$ cat config.mk
export PLATFORM = asap7
export DESIGN_NAME = id_hazard_controller
export DESIGN_NICKNAME = d
export VERILOG_FILES = /design/src/rtl/id_hazard_controller.sv
export SDC_FILE = /design/constraint.sdc
export NUM_CORES = 1
export LEC_CHECK = 0
export ABC_AREA = 1
export BUFFER_PORTS_ARGS = -buffer_cell BUFx2_ASAP7_75t_R
export CAP_MARGIN = 40
export CORE_ASPECT_RATIO = 2
export CORE_MARGIN = 1
export CORE_UTILIZATION = 59
export CORNER = BC
export DETAILED_ROUTE_END_ITERATION = 6
export GPL_TIMING_DRIVEN = 1
export PLACE_DENSITY = 0.87
export REMOVE_ABC_BUFFERS = 1
export SETUP_SLACK_MARGIN = 10.0
export SYNTH_ARGS = -nofsm -noshare
export SYNTH_HDL_FRONTEND = slang
export SYNTH_SLANG_ARGS = --single-unit
$ cat constraint.sdc
# times in ps, capacitances in fF
create_clock -name clk -period 540 [get_ports clk]
set_input_delay 108 -clock clk [delete_from_list [all_inputs] [get_ports clk]]
set_output_delay 108 -clock clk [all_outputs]
set_load 5 [all_outputs]
$ cat src/rtl/id_hazard_controller.sv
// id_hazard_controller
//
// ID-stage hazard and issue controller for a 5-stage pipeline.
//
// The block keeps a shadow copy of the destination register of each
// instruction in EX, MEM and WB. From this it decides each cycle whether the
// ID instruction can issue. For every issued instruction it registers the
// EX operand-forwarding selects. It also raises an ID-stage bypass when WB
// writes a register in the same cycle that ID reads it. A multi-cycle
// mult/div instruction holds EX for MD_LATENCY cycles in total.
//
// Ports
//   clk, rst_n        clock; synchronous active-low reset
//   ID_Valid          ID holds a real instruction
//   ID_Order          instruction word (rs = [25:21], rt = [20:16])
//   ID_UsesRs/Rt      the instruction reads rs / rt
//   ID_WriteReg       destination register
//   ID_RegWriteFlag   the instruction writes ID_WriteReg
//   ID_MemReadFlag    the instruction is a load
//   ID_MultiCycle     the instruction uses the mult/div unit
//   Flush             kill the ID instruction this cycle
//   ID_Stall          hold PC and IF/ID (combinational)
//   ID_Issue          ID instruction moves to EX at this edge (combinational)
//   ID_BypassA/B      use WB write data for rs / rt (combinational)
//   EX_FwdA/B         registered EX selects: 00 regfile, 01 MEM, 10 WB
//   EX_Hold, MD_Busy  multi-cycle instruction occupies EX

module id_hazard_controller #(
    parameter int MD_LATENCY = 4
) (
    input  logic        clk,
    input  logic        rst_n,
    input  logic        ID_Valid,
    input  logic [31:0] ID_Order,
    input  logic        ID_UsesRs,
    input  logic        ID_UsesRt,
    input  logic [4:0]  ID_WriteReg,
    input  logic        ID_RegWriteFlag,
    input  logic        ID_MemReadFlag,
    input  logic        ID_MultiCycle,
    input  logic        Flush,
    output logic        ID_Stall,
    output logic        ID_Issue,
    output logic        ID_BypassA,
    output logic        ID_BypassB,
    output logic [1:0]  EX_FwdA,
    output logic [1:0]  EX_FwdB,
    output logic        EX_Hold,
    output logic        MD_Busy
);

    localparam int CW = $clog2(MD_LATENCY) + 1;

    logic [4:0] rs;
    logic [4:0] rt;

    // Only the source register fields are decoded here.
    logic unused_order_bits;

    // Pipeline shadow slots. MEM and WB never need the load flag, because
    // only a load sitting in EX can cause a stall.
    logic       ex_valid, ex_regwrite, ex_isload;
    logic [4:0] ex_wreg;
    logic       mem_valid, mem_regwrite;
    logic [4:0] mem_wreg;
    logic       wb_valid, wb_regwrite;
    logic [4:0] wb_wreg;

    logic [CW-1:0] cnt;

    logic ex_hit_rs, ex_hit_rt, mem_hit_rs, mem_hit_rt;
    logic load_use;
    logic [1:0] fwd_a_next, fwd_b_next;

    // A slot produces r only when r is not register zero.
    function automatic logic slot_writes(input logic valid, input logic regwrite,
                                         input logic [4:0] wreg, input logic [4:0] r);
        return valid && regwrite && (wreg == r) && (r != 5'd0);
    endfunction

    assign rs = ID_Order[25:21];
    assign rt = ID_Order[20:16];
    assign unused_order_bits = ^{ID_Order[31:26], ID_Order[15:0]};

    assign EX_Hold = (cnt != '0);
    assign MD_Busy = EX_Hold;

    assign ex_hit_rs  = ID_UsesRs && slot_writes(ex_valid,  ex_regwrite,  ex_wreg,  rs);
    assign ex_hit_rt  = ID_UsesRt && slot_writes(ex_valid,  ex_regwrite,  ex_wreg,  rt);
    assign mem_hit_rs = ID_UsesRs && slot_writes(mem_valid, mem_regwrite, mem_wreg, rs);
    assign mem_hit_rt = ID_UsesRt && slot_writes(mem_valid, mem_regwrite, mem_wreg, rt);

    assign load_use = ex_isload && (ex_hit_rs || ex_hit_rt);

    // A flush overrides a stall, so a killed instruction never asserts ID_Stall.
    assign ID_Stall = ID_Valid && !Flush && (EX_Hold || load_use);
    assign ID_Issue = ID_Valid && !Flush && !ID_Stall;

    assign ID_BypassA = ID_UsesRs && slot_writes(wb_valid, wb_regwrite, wb_wreg, rs);
    assign ID_BypassB = ID_UsesRt && slot_writes(wb_valid, wb_regwrite, wb_wreg, rt);

    // Selects are named for the stage the producer occupies once the consumer
    // reaches EX. The EX-slot producer is checked first, so the youngest wins.
    always_comb begin
        fwd_a_next = 2'b00;
        fwd_b_next = 2'b00;
        if (ex_hit_rs)       fwd_a_next = 2'b01;
        else if (mem_hit_rs) fwd_a_next = 2'b10;
        if (ex_hit_rt)       fwd_b_next = 2'b01;
        else if (mem_hit_rt) fwd_b_next = 2'b10;
    end

    always_ff @(posedge clk) begin
        if (!rst_n) begin
            ex_valid     <= 1'b0;
            ex_regwrite  <= 1'b0;
            ex_isload    <= 1'b0;
            ex_wreg      <= 5'd0;
            mem_valid    <= 1'b0;
            mem_regwrite <= 1'b0;
            mem_wreg     <= 5'd0;
            wb_valid     <= 1'b0;
            wb_regwrite  <= 1'b0;
            wb_wreg      <= 5'd0;
            EX_FwdA      <= 2'b00;
            EX_FwdB      <= 2'b00;
            cnt          <= '0;
        end else begin
            wb_valid     <= mem_valid;
            wb_regwrite  <= mem_regwrite;
            wb_wreg      <= mem_wreg;

            // While EX is held, the held instruction stays in EX and MEM
            // receives bubbles until the instruction finally leaves.
            if (EX_Hold) begin
                mem_valid    <= 1'b0;
                mem_regwrite <= 1'b0;
                mem_wreg     <= 5'd0;
            end else begin
                mem_valid    <= ex_valid;
                mem_regwrite <= ex_regwrite;
                mem_wreg     <= ex_wreg;
                if (ID_Issue) begin
                    ex_valid    <= 1'b1;
                    ex_regwrite <= ID_RegWriteFlag;
                    ex_isload   <= ID_MemReadFlag;
                    ex_wreg     <= ID_WriteReg;
                    EX_FwdA     <= fwd_a_next;
                    EX_FwdB     <= fwd_b_next;
                end else begin
                    ex_valid    <= 1'b0;
                    ex_regwrite <= 1'b0;
                    ex_isload   <= 1'b0;
                    ex_wreg     <= 5'd0;
                    EX_FwdA     <= 2'b00;
                    EX_FwdB     <= 2'b00;
                end
            end

            // The issue edge counts as the first EX cycle, so the hold lasts
            // MD_LATENCY-1 further edges. With a latency of 1 there is no hold.
            if (ID_Issue && ID_MultiCycle)
                cnt <= CW'(MD_LATENCY - 1);
            else if (cnt != '0)
                cnt <= cnt - 1'b1;
        end
    end

endmodule

Word-level counts from Yosys, hierarchy flattened
Index checks and enable logic that the tools add are counted.

Register bits: 29. Input bits: 46. Output and inout bits: 10. Word-level logic and storage cells: 70.

Add/subtract/negate cells: 1. Eq/ne operators: 6. Multiplexer cells: 12. Bitwise logic cells: 1. Reduce and logical (&&, ||, !) cells: 36.

Operators by type and width (count): 5-bit equality test (6); 1-bit logical AND (26); 2-bit 2-to-1 mux (8); 5-bit nonzero test (2); 5-bit 2-to-1 mux (1); 2-bit OR reduction (2); 1-bit 2-to-1 mux (3); 3-bit nonzero test (1); 3-bit by 1-bit subtractor with 3-bit output (second input constant) (1); 1-bit logical NOT (2); 1-bit logical OR (2); 2-bit nonzero test (1); 1-bit inverter (1).

Depth between registers and ports, before layout
Depth after elaboration: 12. Gate-level depth with buffers: 11. Gate-level depth less buffers: 9.

Least setup slack after synthesis
No wires, ideal clock.

Path type: input -> output. Start point: in ID_Order[23]. End point: out ID_Stall. Data arrival time: 241.8 ps. Data required time: 432.0 ps. Path slack: 190.2 ps. Cell stages on the path: 9. Buffers on the path: 2. Path through: BUFx3 > XOR2x2 > NAND2x1 > NOR2x1 > NAND2x1 > NAND2x1 > AOI21x1 > BUFx6f > NOR2x1.

Word-level cells in the longest chain between the ends: 8. Elaborated cells between the ends (all ways): 9. Classes of those cells: eq/ne: 1; reduce/logical: 8.

Ends and longest elaborated chain: start: declaration (RTL line 34) `input logic [31:0] ID_Order,`; 5-bit equality test (RTL line 78) `return valid && regwrite && (wreg == r) && (r != 5'd0);`; 1-bit logical AND (RTL line 78); 1-bit logical AND (*) (RTL line 78); 1-bit logical AND (*) (RTL line 88) `assign ex_hit_rs = ID_UsesRs && slot_writes(ex_valid, ex_regwrite, ex_wreg, rs);`; 1-bit logical OR (*) (RTL line 93) `assign load_use = ex_isload && (ex_hit_rs || ex_hit_rt);`; 1-bit logical AND (*) (RTL line 93); 1-bit logical OR (*) (RTL line 96) `assign ID_Stall = ID_Valid && !Flush && (EX_Hold || load_use);`; 1-bit logical AND (*) (RTL line 96); end: declaration (RTL line 42) `output logic ID_Stall,`.

Every way passes the cells marked *; elsewhere a longest branch is shown, timed or not.

Worst setup path in the final report
Start point: in ID_Order[16]. End point: out ID_Issue.

Word-level cells in the longest chain between the ends: 10. Elaborated cells between the ends (all ways): 11. Classes of those cells: eq/ne: 1; reduce/logical: 10.

Ends and longest elaborated chain: 5-bit equality test (RTL line 78); 1-bit logical AND (RTL line 78); 1-bit logical AND (*) (RTL line 78); 1-bit logical AND (*) (RTL line 89) `assign ex_hit_rt = ID_UsesRt && slot_writes(ex_valid, ex_regwrite, ex_wreg, rt);`; 1-bit logical OR (*) (RTL line 93); 1-bit logical AND (*) (RTL line 93); 1-bit logical OR (*) (RTL line 96); 1-bit logical AND (*) (RTL line 96); 1-bit logical NOT (*) (RTL line 97) `assign ID_Issue = ID_Valid && !Flush && !ID_Stall;`; 1-bit logical AND (*) (RTL line 97); end: declaration (RTL line 43) `output logic ID_Issue,`.

Marks and branches as above.

==> flow_metrics.tcl <==
set metrics [dict create \
    place_ws_ps 139 \
    yosys.area_share.adder_pct 0 \
    port-buffer-count 33 \
    drt-total-wl_um 501 \
    cts_resized 0 \
    tns_ps 0 \
    slew_headroom_pct 63.7 \
    power.share.clock_pct 32.7 \
    syn2layout_area_growth_pct 12.5 \
    setup_ws_ps 136 \
    rr_startpoint "cnt[2]$_SDFFE_PP0P_" \
    post-route-util_pct 67.9 \
    hpwl_um 410 \
    worstHoldEndpoint "wb_valid$_SDFF_PN0_" \
    ff2ff_setup_slack_ps 315 \
    crit_fanout 8 \
    clk_path_buf_depth 2 \
    netlist_top_cells_area "DFFHQNx1, XOR2x2, NOR2x1" \
    synthFlopType "DFFHQNx1" \
    synth_area_per_cell_um2 0.129 \
    nets 301 \
    dr.pass1.iters 2 \
    p_leak_nw 21.0 \
    antenna_cells 0 \
    cts_max_level 2 \
    yosysSeqAreaShare_pct 27.9 \
    grt_max_degree 21 \
    fmax_mhz 2480 \
    synth_top_cell_area_share_pct 27.9 \
    synth_compound_area_share_pct 9.97 \
    end_kind "output port" \
    ys_ff_latch 29 \
    rsz0062_at_grt "false" \
    fin_cells 330 \
    top_layer "M5" \
    core.rowCount 37 \
    cp.arrival_ps 296 \
    finalCritPeriodShare_pct 74.8 \
    drive_above_1_share_pct 35.9 \
    cts_made_buffers 5 \
    r2r-end "ex_valid$_SDFFE_PN0N_" \
    synth_comb_area_leader "simple AND/OR/NAND/NOR gates" \
    comb_power_share_pct 27.6 \
    syn-cell-area_um2 30.3 \
    yosysMostFrequentCell "DFFHQNx1" \
    cts_setup_buffers 0 \
    dpl.cell_count 321 \
    num_vias 1800 \
    clock-skew-final_ps 3.35 \
    grt_pass1_vias 1923 \
    hold_class "reg2reg" \
    drc 0 \
    postCtsHoldBufs 0 \
    postPlaceCellArea_um2 32.9 \
    fillers 277 \
    wl_per_cell_um 1.52 \
    die_w_um 7.07 \
    hold_start "mem_valid$_SDFF_PP0_" \
    die_y_um 12.1 \
    synthSimpleGateAreaFrac_pct 30.3 \
    finalHoldViolCount 0 \
    total_power_uw 225 \
    yosysTopAreaCell "DFFHQNx1" \
    dieArea_um2 85.7 \
    start_util_pct 60.4 \
    wl_m2_um 143 \
    grt_first_pass_wirelength_um 834 \
    worst_slew_pin_slew_ps 116 \
    vdd_drop_max_v 0.00368 \
    clockRootBuffer "BUFx2" \
    switching_power_uw 69.8 \
    finalSetupViolCount 0 \
    synth_cells 234 \
    path_class "in2out" \
    p_int_uw 155 \
    synth_cell_type_count 27 \
    cts_tree "done" \
    min_path_cells 1 \
    sequentialPowerShare_pct 39.7 \
    cp-start-kind "input pin" \
    status "finished clean" \
    fin_area_um2 34.1 \
    clock_latency_ps 37 \
    holdWs_ps 37.0 \
    powerDensity_nw_per_um2 6610 \
    period_needed_ps 404 \
    synth-async-reset-ratio_pct 0 \
    pin_count 56 \
    synthXorXnorAreaFrac_pct 21.2 \
    drtAntennaViolNets 0 \
    yosysWarnings 1 \
    viasPerCell 5.45 \
    clock_sinks 29 \
    dr_wl_m3_um 299 \
    path_clk_slew_ps 23 \
    r2r_cells 6 \
    core_area_um2 50.2 \
    switching_share_pct 31.0 \
    grt.total_usage_pct 7.74 \
    maxCapViolations 0 \
    grt_overflow 0 \
    drt-initial-drc-count 35 \
    gp_congestion 0.498 \
    wl_m4_um 31 \
    synth.top_cells.by_count "DFFHQNx1, NOR2x1, INVx1, XOR2x2, NAND2x1" \
    slew_violations 0 \
    crit_required_ps 432 \
]
cell type report:
| cell class | count | area [um2] | share of cell area (%) |
|---|---|---|---|
| inverters | 26 | 1.15 | 3.38 |
| repair buffers | 35 | 2.70 | 7.92 |
| well taps | 74 | 2.16 | 6.33 |
| clock buffers | 7 | 0.919 | 2.70 |
| clock inverters | 1 | 0.0729 | 0.214 |
| multi-input cells | 158 | 18.6 | 54.6 |
| flip-flops and latches | 29 | 8.46 | 24.8 |
sequential cells by signal (all words and copies together) (netlist names):
| register | flops |
|---|---|
| mem_wreg | 5 |
| ex_isload | 1 |
| ex_wreg | 5 |
| wb_regwrite | 1 |
| mem_valid | 1 |
| ex_valid | 1 |
| ex_regwrite | 1 |
| wb_wreg | 5 |
| wb_valid | 1 |
| cnt | 3 |
| EX_FwdA | 2 |
| mem_regwrite | 1 |
| EX_FwdB | 2 |
placed cells by master (no fill, tap or decap), types with 2 or more instances in the layout:
| master | count |
|---|---|
| BUFx2 | 38 |
| DFFHQNx1 | 29 |
| NOR2x1 | 28 |
| INVx1 | 25 |
| XOR2x2 | 25 |
| NAND2x1 | 20 |
| AND3x1 | 15 |
| XNOR2x2 | 15 |
| AOI21x1 | 13 |
| NAND3x1 | 12 |
| AO21x1 | 12 |
| AND2x2 | 3 |
| NOR3x1 | 3 |
| NOR2x2 | 2 |
| AND4x1 | 2 |
| BUFx6f | 2 |
kinds of logic after synthesis:
kind of cell / count (synthesis)
XOR/XNOR: 40
AO/OA/AOI/OAI: 28
AND/OR/NAND/NOR: 90
flip-flops: 29
buffers and inverters: 47
power by group through the flow:
stage | clock [mW] | sequential, mW | combinational [mW]
2_1_floorplan | 0 | 0.0923 | 0.0464
3_3_place_gp | 0 | 0.0926 | 0.0593
3_5_place_dp | 0 | 0.0928 | 0.0620
4_1_cts | 0.0740 | 0.0895 | 0.0621
5_1_grt | 0.0766 | 0.0898 | 0.0646
6_report | 0.0737 | 0.0894 | 0.0621
worst max-delay path, cell delays in order:
cell and delay [ps]:
BUFx2 18, NOR2x1 17, NAND2x1 12, NOR2x1 12, NOR2x1 11, NAND2x1 12, NAND2x1 13, AOI21x1 22
BUFx6f 25, NAND2x1 14, INVx1 8, BUFx2 20
layer usage:
metal / up-vias / track usage (%)
M7: - / 0
M2: 945 / 12.1
M3: 63 / 19.0
M1: 768 / -
M5: 0 / 3.25
M6: 0 / 0
M4: 24 / 2.58
worst max path at each step:
stage | to | slack [ps] | cells after the start | startpoint
after floorplan | ID_Issue | 174 | 9 | ID_Order[16]
after global placement | ID_Issue | 132 | 11 | ID_Order[19]
after detailed placement | ID_Issue | 139 | 12 | ID_Order[16]
after CTS | ID_Issue | 138 | 12 | ID_Order[16]
after global routing | ID_Issue | 130 | 12 | ID_Order[16]
final | ID_Issue | 136 | 12 | ID_Order[16]
(Power assumes the default switching activity.)
